<file path="src/rtl/zigzag_encryption.sv">
// Rail-fence (zigzag) encryptor: buffers plaintext until the start token, then emits ciphertext in rail order.
// Optional sticky overflow flag output ovf_o is enabled by defining ZIGZAG_ENC_OVF_EN.
module zigzag_encryption #(
  parameter int                 D_WIDTH                = 8,
  parameter int                 KEY_WIDTH              = 8,
  parameter int                 MAX_NOF_CHARS          = 50,
  parameter logic [D_WIDTH-1:0] START_ENCRYPTION_TOKEN = 8'hFA
) (
  input  logic                 clk,
  input  logic                 rst,
  input  logic [D_WIDTH-1:0]   data_i,
  input  logic                 valid_i,
  input  logic [KEY_WIDTH-1:0] key,
  output logic                 busy,
  output logic [D_WIDTH-1:0]   data_o,
  output logic                 valid_o
`ifdef ZIGZAG_ENC_OVF_EN
  ,
  output logic                 ovf_o
`endif
);

  localparam int CW = $clog2(MAX_NOF_CHARS + 1);
  localparam int AW = (MAX_NOF_CHARS > 1) ? $clog2(MAX_NOF_CHARS) : 1;
  localparam int PW = (KEY_WIDTH + 2 > 10) ? KEY_WIDTH + 2 : 10;

  typedef enum logic {COLLECT, EMIT} state_e;

  state_e              state_q, state_d;
  logic [CW-1:0]       count_q, count_d;
  logic [CW-1:0]       emitted_q, emitted_d;
  logic [PW-1:0]       key_q, key_d;
  logic [PW-1:0]       rail_q, rail_d;
  logic [PW-1:0]       pos_q, pos_d;
  logic                phase_q, phase_d;
  logic                wr_en;
  logic [D_WIDTH-1:0]  mem_q [MAX_NOF_CHARS];

  logic [PW-1:0]       period;
  logic [PW-1:0]       two_r;
  logic [PW-1:0]       step;
  logic [PW-1:0]       npos;

`ifdef ZIGZAG_ENC_OVF_EN
  logic                ovf_q, ovf_d;
  assign ovf_o = ovf_q;
`endif

  assign period = {key_q[PW-2:0], 1'b0} - PW'(2);
  assign two_r  = {rail_q[PW-2:0], 1'b0};

  always_comb begin
    state_d   = state_q;
    count_d   = count_q;
    emitted_d = emitted_q;
    key_d     = key_q;
    rail_d    = rail_q;
    pos_d     = pos_q;
    phase_d   = phase_q;
    wr_en     = 1'b0;
    step      = '0;
    npos      = '0;
`ifdef ZIGZAG_ENC_OVF_EN
    ovf_d     = ovf_q;
`endif
    case (state_q)
      COLLECT: begin
        if (valid_i) begin
          if (data_i == START_ENCRYPTION_TOKEN) begin
            if (count_q != '0) begin
              state_d   = EMIT;
              key_d     = (key == '0) ? PW'(1) : PW'(key);
              rail_d    = '0;
              pos_d     = '0;
              phase_d   = 1'b0;
              emitted_d = '0;
            end
          end else if (count_q < CW'(MAX_NOF_CHARS)) begin
            wr_en   = 1'b1;
            count_d = count_q + CW'(1);
          end else begin
`ifdef ZIGZAG_ENC_OVF_EN
            ovf_d = 1'b1;
`endif
          end
        end
      end
      EMIT: begin
        // A single rail has period 0; stepping by 1 yields the identity order.
        if (period == '0)
          step = PW'(1);
        else if (rail_q == '0 || rail_q == key_q - PW'(1))
          step = period;
        else if (phase_q)
          step = two_r;
        else
          step = period - two_r;
        npos      = pos_q + step;
        emitted_d = emitted_q + CW'(1);
        if (emitted_q == count_q - CW'(1)) begin
          state_d = COLLECT;
          count_d = '0;
`ifdef ZIGZAG_ENC_OVF_EN
          ovf_d   = 1'b0;
`endif
        end else if (npos >= PW'(count_q)) begin
          rail_d  = rail_q + PW'(1);
          pos_d   = rail_q + PW'(1);
          phase_d = 1'b0;
        end else begin
          pos_d   = npos;
          phase_d = ~phase_q;
        end
      end
      default: state_d = COLLECT;
    endcase
  end

  always_ff @(posedge clk or posedge rst) begin
    if (rst) begin
      state_q   <= COLLECT;
      count_q   <= '0;
      emitted_q <= '0;
      key_q     <= PW'(1);
      rail_q    <= '0;
      pos_q     <= '0;
      phase_q   <= 1'b0;
`ifdef ZIGZAG_ENC_OVF_EN
      ovf_q     <= 1'b0;
`endif
    end else begin
      state_q   <= state_d;
      count_q   <= count_d;
      emitted_q <= emitted_d;
      key_q     <= key_d;
      rail_q    <= rail_d;
      pos_q     <= pos_d;
      phase_q   <= phase_d;
`ifdef ZIGZAG_ENC_OVF_EN
      ovf_q     <= ovf_d;
`endif
    end
  end

  always_ff @(posedge clk) begin
    if (wr_en) mem_q[count_q[AW-1:0]] <= data_i;
  end

  // Outputs decode straight from state so an async reset clears them at once.
  assign busy    = (state_q == EMIT);
  assign valid_o = busy;
  assign data_o  = busy ? mem_q[pos_q[AW-1:0]] : '0;

endmodule

</file>
<file path="config.mk">
export PLATFORM = ihp-sg13g2
export DESIGN_NAME = zigzag_encryption
export DESIGN_NICKNAME = d
export VERILOG_FILES = /design/src/rtl/zigzag_encryption.sv
export SDC_FILE = /design/constraint.sdc
export NUM_CORES = 1
export LEC_CHECK = 0
export ABC_AREA = 1
export BUFFER_PORTS_ARGS = -buffer_cell sg13g2_buf_2
export CAP_MARGIN = 20
export CORE_MARGIN = 22
export CORE_UTILIZATION = 35
export CTS_CLUSTER_SIZE = 4
export DETAILED_ROUTE_END_ITERATION = 16
export GPL_TIMING_DRIVEN = 0
export PLACE_DENSITY = 0.48
export REMOVE_ABC_BUFFERS = 1
export SLEW_MARGIN = 20
export SYNTH_ARGS = -nofsm -noshare
export SYNTH_HDL_FRONTEND = slang
export SYNTH_SLANG_ARGS = --single-unit
export TNS_END_PERCENT = 20
</file>
<file path="constraint.sdc">
create_clock -name clk -period 6.8 [get_ports clk]
set_input_delay 0.68 -clock clk [delete_from_list [all_inputs] [get_ports clk]]
set_output_delay 0.68 -clock clk [all_outputs]
set_load 0.1 [all_outputs]
</file>
=== Word level (Yosys, flattened, before mapping) ===
Memory sizes are Yosys's and may differ from the RTL's.
Cells that the tools add are included.

* Register bits: 44
* Bits in writable memories: 400
* Bits in read-only memories: 0
* Word-level logic and storage cells: 82
* Latch bits: 0
* Memories kept: 1
* Input port bits: 19

{| class="wikitable"
|+ Memories
! memory !! words !! width !! read ports !! clocked after memory_dff !! wr ports !! line !! RTL
|-
| mem_q || 50 || 8 || 1 || 0 || 1 || 37 || <nowiki>logic [D_WIDTH-1:0] mem_q [MAX_NOF_CHARS];</nowiki>
|}

* Divide/modulo/power cells: 0
* Add/subtract/negate cells: 8
* Multiplexer cells: 41
* Shift-type cells: 0
* Eq/ne operators: 11
* Bitwise logic cells: 2
* Multipliers: 0
* $lt $le $gt $ge: 2
* Reductions and logical operators: 10

{| class="wikitable"
|+ Operators by type and width
! operator !! count
|-
| two-way mux 10 bit || 11
|-
| two-way mux 6 bit || 7
|-
| case mux 10 bit (2 select lines) || 2
|-
| case mux 6 bit (2 select lines) || 2
|-
| zero test 10 bit || 2
|-
| two-way mux 8 bit || 2
|-
| two-way mux 1 bit || 15
|-
| adder 6 x 1 -> 6 bit, second input constant || 2
|-
| != test 2 bit, second input constant || 6
|-
| AND reduction 4 bit || 3
|-
| adder 10 x 1 -> 10 bit, second input constant || 1
|-
| adder 10 bit || 1
|-
| equality test 10 bit || 1
|-
| greater-or-equal comparator 10 x 6 -> 1 bit || 1
|-
| subtractor 10 x 1 -> 10 bit, second input constant || 1
|-
| subtractor 10 bit || 1
|-
| subtractor 10 x 2 -> 10 bit, second input constant || 1
|-
| equality test 8 bit, second input constant || 1
|-
| zero test 8 bit || 1
|-
| equality test 6 bit || 1
|-
| less-than comparator 6 bit, second input constant || 1
|-
| nonzero test 6 bit || 1
|-
| subtractor 6 x 1 -> 6 bit, second input constant || 1
|-
| AND reduction 5 bit || 1
|-
| other kinds (5) || 8
|}

=== Longest topological paths before layout ===
Gate-level depths: netlist of run 1.

* Word-level depth: 11
* Depth in mapped cells: 37
* Depth with buffers taken out: 33

=== Worst setup path before layout of run 1 ===
No wires, ideal clock.

* Path kind: flip-flop to output port
* From: register pos_q[0]
* To: output data_o[2]
* Slack: 4.033 ns
* Arrival: 2.087 ns
* Cell stages (with the launch flop): 12
* Required time: 6.120 ns
* Cell sequence: dfrbpq_1 buf_1 inv_1 buf_1 buf_1 buf_1 nand2_1 a221oi_1 o21ai_1 nand3_1 a21oi_1 nor3_1

* Longest elaborated chain between the ends: 2

{| class="wikitable"
|+ RTL lines
! item !! line !! RTL
|-
| from (decl) || 34 || <nowiki>logic [PW-1:0] pos_q, pos_d;</nowiki>
|-
| from (signal assigned) || 137 || <nowiki>pos_q <= pos_d;</nowiki>
|-
| memory read (50 x 8 bit) || - ||
|-
| two-way mux 8 bit || 152 || <nowiki>assign data_o = busy ? mem_q[pos_q[AW-1:0]] : '0;</nowiki>
|-
| to (decl) || 15 || <nowiki>output logic [D_WIDTH-1:0] data_o,</nowiki>
|}

Every way passes these cells.

=== Worst setup path in the final report of run 1 ===
* From: register pos_q[0]
* To: output data_o[1]

Same word-level chain as after synthesis.

==> metrics list, run 1 <==
- At the worst endpoint, the required time is between 6 and 7 ns.
* Transition at the pin with the smallest max-transition slack: 1.00 ns
- Dividing total power by cell area gives a power density of roughly 180 nW/um^2.
- Worst-case setup margin in the final layout: 2.66 ns
- Internal power: around 7.4 mW
- Number of fillers in the final layout: approximately 7.4k
* Clock slew at the register clock pins of the worst setup and hold paths: 0.02 ns
- In this run the core area contains roughly 90 standard-cell rows.
* CTS resizes: 0
- Avg WL per Cell: around 31 um
- Final RePlAce weighted congestion: approximately 0.47
- Global-route wire length before repair: approximately 160 mm
- Number of pins with negative max-slew slack in the final report: 0
- Crit path arrival time: 3.46 ns
- Switch Pwr: 2.03 mW
* Clock tree from TritonCTS: done
- The post-route netlist has 6.68% of its cells at a drive strength greater than 1.
* Inserted Clock Buffers: 128
- GRT Resource Usage Total: 9.15%
* Number of buffers inserted to repair setup after CTS: 0
- Synth unique cells: 34
- Of the available clock period, the critical path in the final layout requires approximately three fifths.
- Failing checks: fanout limit
- Power share of the sequential group: 46.6%
* Boundary Pins: 29
- Measured in cells, the most critical reg-to-reg path has a length of 33.
- Clock buffer depth: 3
* Number of hold violations in the final report: 0
- The die covers 153000 sq um.
* Die span in x: 391 um
- Following the worst setup path forward leads to its endpoint at data_o[1].
- For this block, the routed nets add up to 108 mm of wire.
* Post-CTS Hold Fix Bufs: 0
* Maximum fanout count along the critical path: 8
- Entering global routing, the biggest net connects 17 pins.
- Number of antenna violations at the first check in global routing: 0
* Clock Skew: 0.0364 ns
- Clock sink count: 442
- Setup repair after global routing left no endpoint under its margin.
- Count of nets left with antenna violations after detail routing: 0
- Detailed routing inserted a total of 20.5k vias.
- Clk Latency, worst-skew pair: 0.37 ns
- Pins over their fanout limit: 1
- The finished layout holds 3487 standard cells, fillers aside.
- Remaining Overflow, GRT: 0
- Worst r2r dst: rail_q[7]
- Total power for the finished layout comes to 9.46 mW.
- Across the placement rows, the number of tap cells is 0.
- The worst register-to-register path begins at key_q[0].
* Share of power burned in the clock network: 40.2%
- Synthesis inferred 442 register bits.
- Critical path origin: pos_q[0]
- Cell count after placement: 3357
- Per report_power, the combinational group accounts for 13.2% of the total.
- In this run the tool buffered the top-level ports with 28 buffer cells.
* Post-Synthesis Mean Instance Area: between 10 and 15 sq um
* Area share of the leading cell type in the synthesized netlist: 51.4%
- Root buffer cell: buf_16
- The tool flagged a number of max-cap violations equal to 0.
- By area the synthesized netlist is led by dfrbpq_1 (51%), o21ai_1 (12%), nand2_1 (9.9%), nand3_1 (5.5%), buf_1 (4.7%).
- Via count of the first global-routing pass: 20.8k
- The area growth from synthesis to layout is 22.0%.
* Maximum ir drop on the vdd rail: about 0.0065 V
* Switching power share of the total: 21.4%
- Pre-antenna DRT Iters: 5
* Count of routing violations after the opening detailed-route iteration: 998
- Pleak: between 4000 and 5000 nW
- Fmax: 242 MHz
* Yosys warning total: 1
- The clock tree synthesis step divided the H-tree into 4 levels.
- Initial cell density of the core: 35.3%
- Routed vias/inst: slightly below 6
- Setup slack of the most critical reg-to-reg path: around 3 ns
- Endpoint class of the critical path: output pin
* Setup slack at placement: 2.35 ns
- In this run the cell area measured after placement is 45500 sq um.
- Area of all placed cells without fillers: slightly above 50000 sq um
- Critical Path Source Type: register
- The die is 391 um tall.
- Setup violation total in the final timing report: 0
- In the routed design, unresolved DRC markers number 0.
- Placeable core area: 119000 sq um
- The path class of the tightest hold or removal check is reg2reg.
* Startpoint-to-endpoint class of the critical path: reg2out
- Clock period minus final worst setup slack: 4.14 ns
- At the end of the flow the core is filled with cells to 43.1%.
- Headroom to the max-slew limit: about three fifths
* Post-DP HPWL: 82.2 mm
* Gate Count Post-Synth: 2876
- Summing the sequential cell areas from Yosys gives 51.4% of the chip area.
- Outcome: finished, violations left
- Of all cell types, the one taking the most synthesized area is dfrbpq_1.
- After the last flow step, the layout net total stands at 3506.
- Number of antenna repair diodes: 0
* Post-synthesis cell area: 42100 sq um
-- metrics by stage --
stage / hold WS (ns) / TNS [ns]
after floorplan: 0.266 / 0
after global placement: 0.275 / -148.75
after detailed placement: 0.279 / 0
after CTS: 0.286 / 0
after global routing: 0.293 / 0
final: 0.284 / 0
-- logic make-up after synthesis --
family,count (synthesis),share of synthesized area [%]
compound gates,704,15.4
other cells,1,0.0172
flops,442,51.4
buf+inv,457,7.54
mux,10,0.431
xor+xnor,25,0.862
simple gates,1237,24.4
-- per-layer routing --
| metal | track usage, % | wire length (um) | part of all wire, % | up-vias |
|---|---|---|---|---|
| Metal5 | 0 | 115 | 0.11 | - |
| Metal4 | 0.0411 | 2250 | 2.1 | 10 |
| Metal3 | 16.0 | 51200 | 48 | 349 |
| Metal2 | 21.0 | 54200 | 50 | 9541 |
| Metal1 | - | - | - | 10600 |
-- cell type report --
| class | instances | area (sq um) | area share [%] |
|---|---|---|---|
| Clock inverter | 1 | 7.26 | 0.0141 |
| Inverter | 168 | 933 | 1.82 |
| Tie cell | 400 | 2900 | 5.65 |
| Clock buffer | 129 | 5850 | 11.4 |
| Timing Repair Buffer | 371 | 2740 | 5.34 |
| Multi-Input combinational cell | 1976 | 17300 | 33.6 |
| Sequential cell | 442 | 21700 | 42.2 |
-- cells in the mapped netlist (all sizes together) --
cell type,n
nor4,4
nand3b,5
nor3,50
nand2b,186
a221oi,10
o21ai,539
tiehi,1
dfrbpq,442
xor2,3
xnor2,22
nor2,76
a22oi,6
a21oi,145
nand4,6
a21o,4
nand2,630
mux2,10
nor2b,20
buf,289
and2,6
nand3,254
inv,168
-- layout by cell type, fill, tap and decap left out --
cell,count
a21o_1,4
a21oi_1,144
a21oi_2,1
a221oi_1,10
a22oi_1,6
and2_1,6
buf_1,343
buf_16,129
buf_2,28
dfrbpq_1,442
inv_1,166
inv_2,1
inv_4,1
inv_8,1
mux2_1,10
nand2_1,573
nand2_2,57
nand2b_1,182
nand2b_2,4
nand3_1,254
nand3b_1,5
nand4_1,6
nor2_1,69
nor2_2,7
nor2b_1,18
nor2b_2,2
nor3_1,48
nor3_2,2
nor4_1,4
o21ai_1,539
tiehi,400
xnor2_1,22
xor2_1,3
-- power groups by stage --
stage / Combinational, mW / Sequential [mW] / Clock [mW]
2_1_floorplan: 0.848 / 4.42 / 0
3_3_place_gp: 1.17 / 4.48 / 0
3_5_place_dp: 1.25 / 4.43 / 0
4_1_cts: 1.25 / 4.41 / 3.83
5_1_grt: 1.42 / 4.44 / 3.95
6_report: 1.25 / 4.41 / 3.80
-- sequential cells by signal, summed over array words and instances (netlist names) --
name       flops
mem_q        400
busy           1
count_q        6
phase_q        1
rail_q        10
key_q          8
pos_q         10
emitted_q      6
-- worst min-delay path by stage --
stage | from | endpoint | cells after the start
floorplan | mem_q[0][0] | mem_q[0][0] | 2
global placement | mem_q[24][1] | mem_q[24][1] | 2
detailed placement | mem_q[28][2] | mem_q[28][2] | 2
CTS | mem_q[22][5] | mem_q[22][5] | 2
global route | mem_q[5][4] | mem_q[5][4] | 2
finish | mem_q[15][6] | mem_q[15][6] | 2
-- worst max-delay path: stages, from the launching register on --
cell,delay [ns]
dfrbpq_1,0.21
buf_1,0.21
buf_1,0.29
buf_1,0.24
inv_1,0.08
buf_1,0.23
buf_1,0.24
buf_1,0.21
buf_1,0.22
a21oi_1,0.11
o21ai_1,0.07
nand3_1,0.08
nand3_1,0.15
nand3_1,0.11
a21oi_1,0.09
nor3_1,0.26
buf_2,0.30
(Power assumes the default switching activity.)
==> inputs of run 2 (changes only) <==
--- a/config.mk
+++ b/config.mk
@@ -5,7 +5,7 @@
 export SDC_FILE = /design/constraint.sdc
 export NUM_CORES = 1
 export LEC_CHECK = 0
-export ABC_AREA = 1
+export ABC_AREA = 0
 export BUFFER_PORTS_ARGS = -buffer_cell sg13g2_buf_2
 export CAP_MARGIN = 20
 export CORE_MARGIN = 22
@@ -13,7 +13,7 @@
 export CTS_CLUSTER_SIZE = 4
 export DETAILED_ROUTE_END_ITERATION = 16
 export GPL_TIMING_DRIVEN = 0
-export PLACE_DENSITY = 0.48
+export PLACE_DENSITY = 0.5
 export REMOVE_ABC_BUFFERS = 1
 export SLEW_MARGIN = 20
 export SYNTH_ARGS = -nofsm -noshare
==> constraint.sdc (replaced) <==
create_clock -name clk -period 3.6 [get_ports clk]
set_input_delay 0.36 -clock clk [delete_from_list [all_inputs] [get_ports clk]]
set_output_delay 0.36 -clock clk [all_outputs]
set_load 0.1 [all_outputs]
==> metrics list, run 2 <==
* Flip-flop and latch count after synthesis: 442 (unchanged)
- The maximum number of buffers from clock root to sink was 3 (unchanged).
* Cell count after placement: 2181 (-35%)
* Required time reported for the critical path endpoint: 3.79 ns (-2.33 ns)
* Boundary Pins: 29 (unchanged)
- The number of clock sinks came to 442 (unchanged).
- The smallest setup slack after layout came to 0.319 ns (-2.34 ns).
- Count of routing violations after the opening detailed-route iteration: 633 (-37%)
- Yosys warning total: 1 (unchanged)
- The via count of the first global-routing pass is 16.1k (-22%).
* Global-route wire length before repair: 131 mm (-17%)
- Relative to the synthesized area, the layout overhead comes to 20.2%.
* Classification of the worst-slack hold path: in2reg
* Peak per-stage delay on the critical path: 0.21 ns (-0.09 ns)
* Post-Layout Cell Count: 2332 (-33%)
- The endpoint arrival time on the critical path is 3.47 ns (about the same).
- Outcome: finished, violations left
* Remaining Overflow, GRT: 0 (unchanged)
- Portion of the post-synthesis area used by sequential elements: 51.7% (+0.26 points)
- The instance count along the most critical hold path came to 2 (unchanged).
- Drc violations: 0 (unchanged)
- The wire length reported by the detailed router is 89.7 mm (-17%).
- Maximum ir drop on the vdd rail: 0.00825 V (+28%)
- Setup slack at placement: -0.704 ns (-3.05 ns)
- Cell depth of the worst flop-to-flop path: 22 (-33%)
- Failing checks: fanout limit
- Setup repair after global routing left no endpoint under its margin.
- Derived from the worst setup path, the maximum achievable clock frequency is between 300 and 400 MHz.
* Pleak: 4650 nW (+3.0%)
- Avg WL per Cell: 38.5 um (+25%)
- The internal reg-to-reg setup slack is 0.32 ns (-2.72 ns).
* Pins over their fanout limit: 1 (unchanged)
- The cell area after technology mapping is 41900 sq um (-0.50%).
* Transition at the pin with the smallest max-transition slack: 1.31 ns (+0.308 ns)
- The final hold violation count was 0 (unchanged).
* Maximum fanout count along the critical path: 8 (unchanged)
- The largest net degree at the start of global routing was 17 (unchanged).
* Initial cell density of the core: 35.2% (-0.077 points)
- Number of pins with negative max-slew slack in the final report: 0 (unchanged)
- CP Cell Sequence: buf_4, nor2b_2, buf_2, and2_1, a22oi_1, a221oi_1, buf_2, a21oi_2, buf_2, mux2_2, a221oi_1, buf_2, a21oi_1, a221oi_1, o21ai_1, a221oi_1, o21ai_1, buf_2, nand2_2, buf_1, mux2_1, o21ai_1
- The clock latency on the worst-skew pair was 0.35 ns (-0.02 ns).
* Root buffer cell: buf_16
- Most prevalent standard cell on the critical path: buf_2
- Endpoint with the worst hold slack: key_q[7]
- The vertical die dimension came to 390 um (-0.22%).
- Pre-antenna DRT Iters: 5 (unchanged)
* Area of the die: 152000 sq um (-0.44%)
- The vias per cell was 6.37 (+8.2%).
- Max reg flops: 400 (unchanged)
- The reported max-cap violation count came to 0 (unchanged).
* Post-DP HPWL: 66.5 mm (-19%)
- Total power density per cell area: 338 nW/um^2 (+83%)
* Die span in x: 390 um (-0.22%)
* Cell family contributing the most delay on the critical path: compound AO/OA/AOI/OAI gates
* Power after layout: 17.0 mW (+80%)
- The total via count after detailed routing was 14.9k (-28%).
- Setup violation total in the final timing report: 0 (unchanged)
- Number of antenna violations at the first check in global routing: 2 (+2)
- Critical path origin: key_q[0]
* Top cells by count, synth: dfrbpq_1 (442), mux2_1 (435), buf_1 (197), mux4_1 (127), nand2_1 (97)
* Switching power share of the total: 19.2% (-2.3 points)
- TritonCTS built the clock tree.
* Origin of the critical flop-to-flop path: key_q[0]
* Top FF cell, synth: dfrbpq_1
* Most used cells in the layout excluding fill and tap cells: dfrbpq_1 (441), mux2_1 (435), tiehi (400), buf_1 (175), buf_16 (129)
- Share of layout cells above drive strength 1: 8.62% (+1.9 points)
* Tapcell Cnt: 0 (unchanged)
* Count of nets left with antenna violations after detail routing: 0 (unchanged)
* Net count reported at finish: 2351 (-33%)
- dfrbpq_1 takes more of the synthesized area than any other cell.
* Start point of the worst min-delay path: key[7]
- The buffering stage count on the worst path with inverters included came to 7 (-2).
- The count of cell types in the netlist is 38 (+12%).
- The relative contribution of the clock network to total power is 42.0% (+1.8 points).
- CTS H-tree depth: 4 (unchanged)
- The number of inserted diodes is 0 (unchanged).
- The synthesized instance count came to 1818 (-37%).
- Clock period minus final worst setup slack: around 3.3 ns
- Clock Skew: 0.0132 ns (-0.0232 ns)
- Hold Worst Slack: 0.216 ns (-0.0677 ns)
* Switch Pwr: 3.26 mW (+61%)
* Endpoint class of the critical path: register
- Inserted Clock Buffers: 128 (unchanged)
- The relative contribution of combinational cells to total power was 18.0% (+4.8 points).
- The aggregate global-route resource usage was 7.70% (-1.4 points).
- Area share of the leading cell type in the synthesized netlist: 51.7% (+0.26 points)
- Startpoint-to-endpoint class of the critical path: reg2reg
- After layout, the worst path uses 91.1% of the clock period.
* Headroom to the max-slew limit: 47.7% (-12 points)
- Internal power: 13.7 mW (+85%)
- dfrbpq_1 is the most common cell in the netlist.
- Standard cell with the maximum stage delay on the critical path: mux2_1
* Final RePlAce weighted congestion: 0.464 (-0.54%)
- Leaving out fill and tap cells, the most frequent cell in the layout is dfrbpq_1.
- The endpoint identified for the worst register-to-register timing path is pos_q[2].
- The area of the core region came to 119000 sq um (-0.28%).
* Critical Path Source Type: register
* Power share of the sequential group: 40.0% (-6.6 points)
* Post-CTS Hold Fix Bufs: 0 (unchanged)
* Post-Synthesis Mean Instance Area: 23.0 sq um (+57%)
* Clock slew at the register clock pins of the worst setup and hold paths: 0.02 ns (about the same)
- The number of placement rows is 91 (unchanged).
- By area the synthesized netlist is led by dfrbpq_1 (52%), mux2_1 (19%), mux4_1 (12%), buf_1 (3.4%), nand2_1 (1.7%).
- The count of buffers from port buffering is 28 (unchanged).
[run 2: logic make-up after synthesis]
kind of cell	synth area share, %
flops	51.7
mux	30.5
other cells	0.0173
compound gates	4.01
simple gates	7.18
buf+inv	5.31
xor+xnor	1.32
[run 2: what timing repair did]
item                       4_1_cts  5_1_grt
gates resized for setup          8       15
setup buffers                   12       10
setup endpoints to repair       23       22
hold endpoints to repair         0        0
pin swaps                        5        9
[run 2: worst reg2reg max path: cells and delay by family, from the launching register on]
family	cells	stage delay, ns
compound gates	10	1.26
buf+inv	7	0.93
flops	1	0.19
mux	2	0.40
simple gates	3	0.33
[run 2: worst max-delay path by stage]
stage           endpoint  cells after the start  slack [ns]
4_1_cts         pos_q[5]                     22        0.02
5_1_grt        rail_q[9]                     21      0.0003
6_report        pos_q[2]                     22        0.32
2_1_floorplan   pos_q[1]                     12       -1.26
3_3_place_gp   rail_q[0]                     12       -3.21
3_5_place_dp    pos_q[5]                     20       -0.70
[run 2: power groups by stage]
stage               sequential, mW  clock (mW)  combinational [mW]
finish                        6.80        7.15                3.06
global route                  6.81        7.42                3.23
CTS                           6.80        7.20                3.05
detailed placement            6.85           0                3.03
global placement              7.40           0                3.44
floorplan                     7.18           0                2.78
[run 2: area by class of cell]
| cell class | count | area (sq um) |
|---|---|---|
| Fill cell | 6794 | 68500 |
| Sequential cell | 442 | 21700 |
| Multi-Input combinational cell | 1104 | 18000 |
| Clock buffer | 129 | 5850 |
| Tie cell | 400 | 2900 |
| Timing Repair Buffer | 221 | 1720 |
| Inverter | 35 | 191 |
| Clock inverter | 1 | 7.26 |
[run 2: stage by stage]
stage / cell area [sq um] / setup TNS (ns) / utilization, %
6_report: 50400 / 0 / 42.4
5_1_grt: 50400 / 0 / 42.4
4_1_cts: 50200 / 0 / 42.3
3_5_place_dp: 44300 / -11.14 / 37.2
3_3_place_gp: 43000 / -88.77 / 36.2
2_1_floorplan: 42800 / -30.47 / -
[run 2: per-layer routing]
layer   wire, um  GRT usage, %  up-vias
Metal5         5             0        -
Metal4      1830        0.0853        2
Metal3     40900          12.8      250
Metal2     47000          18.4     6963
Metal1         -             -     7640
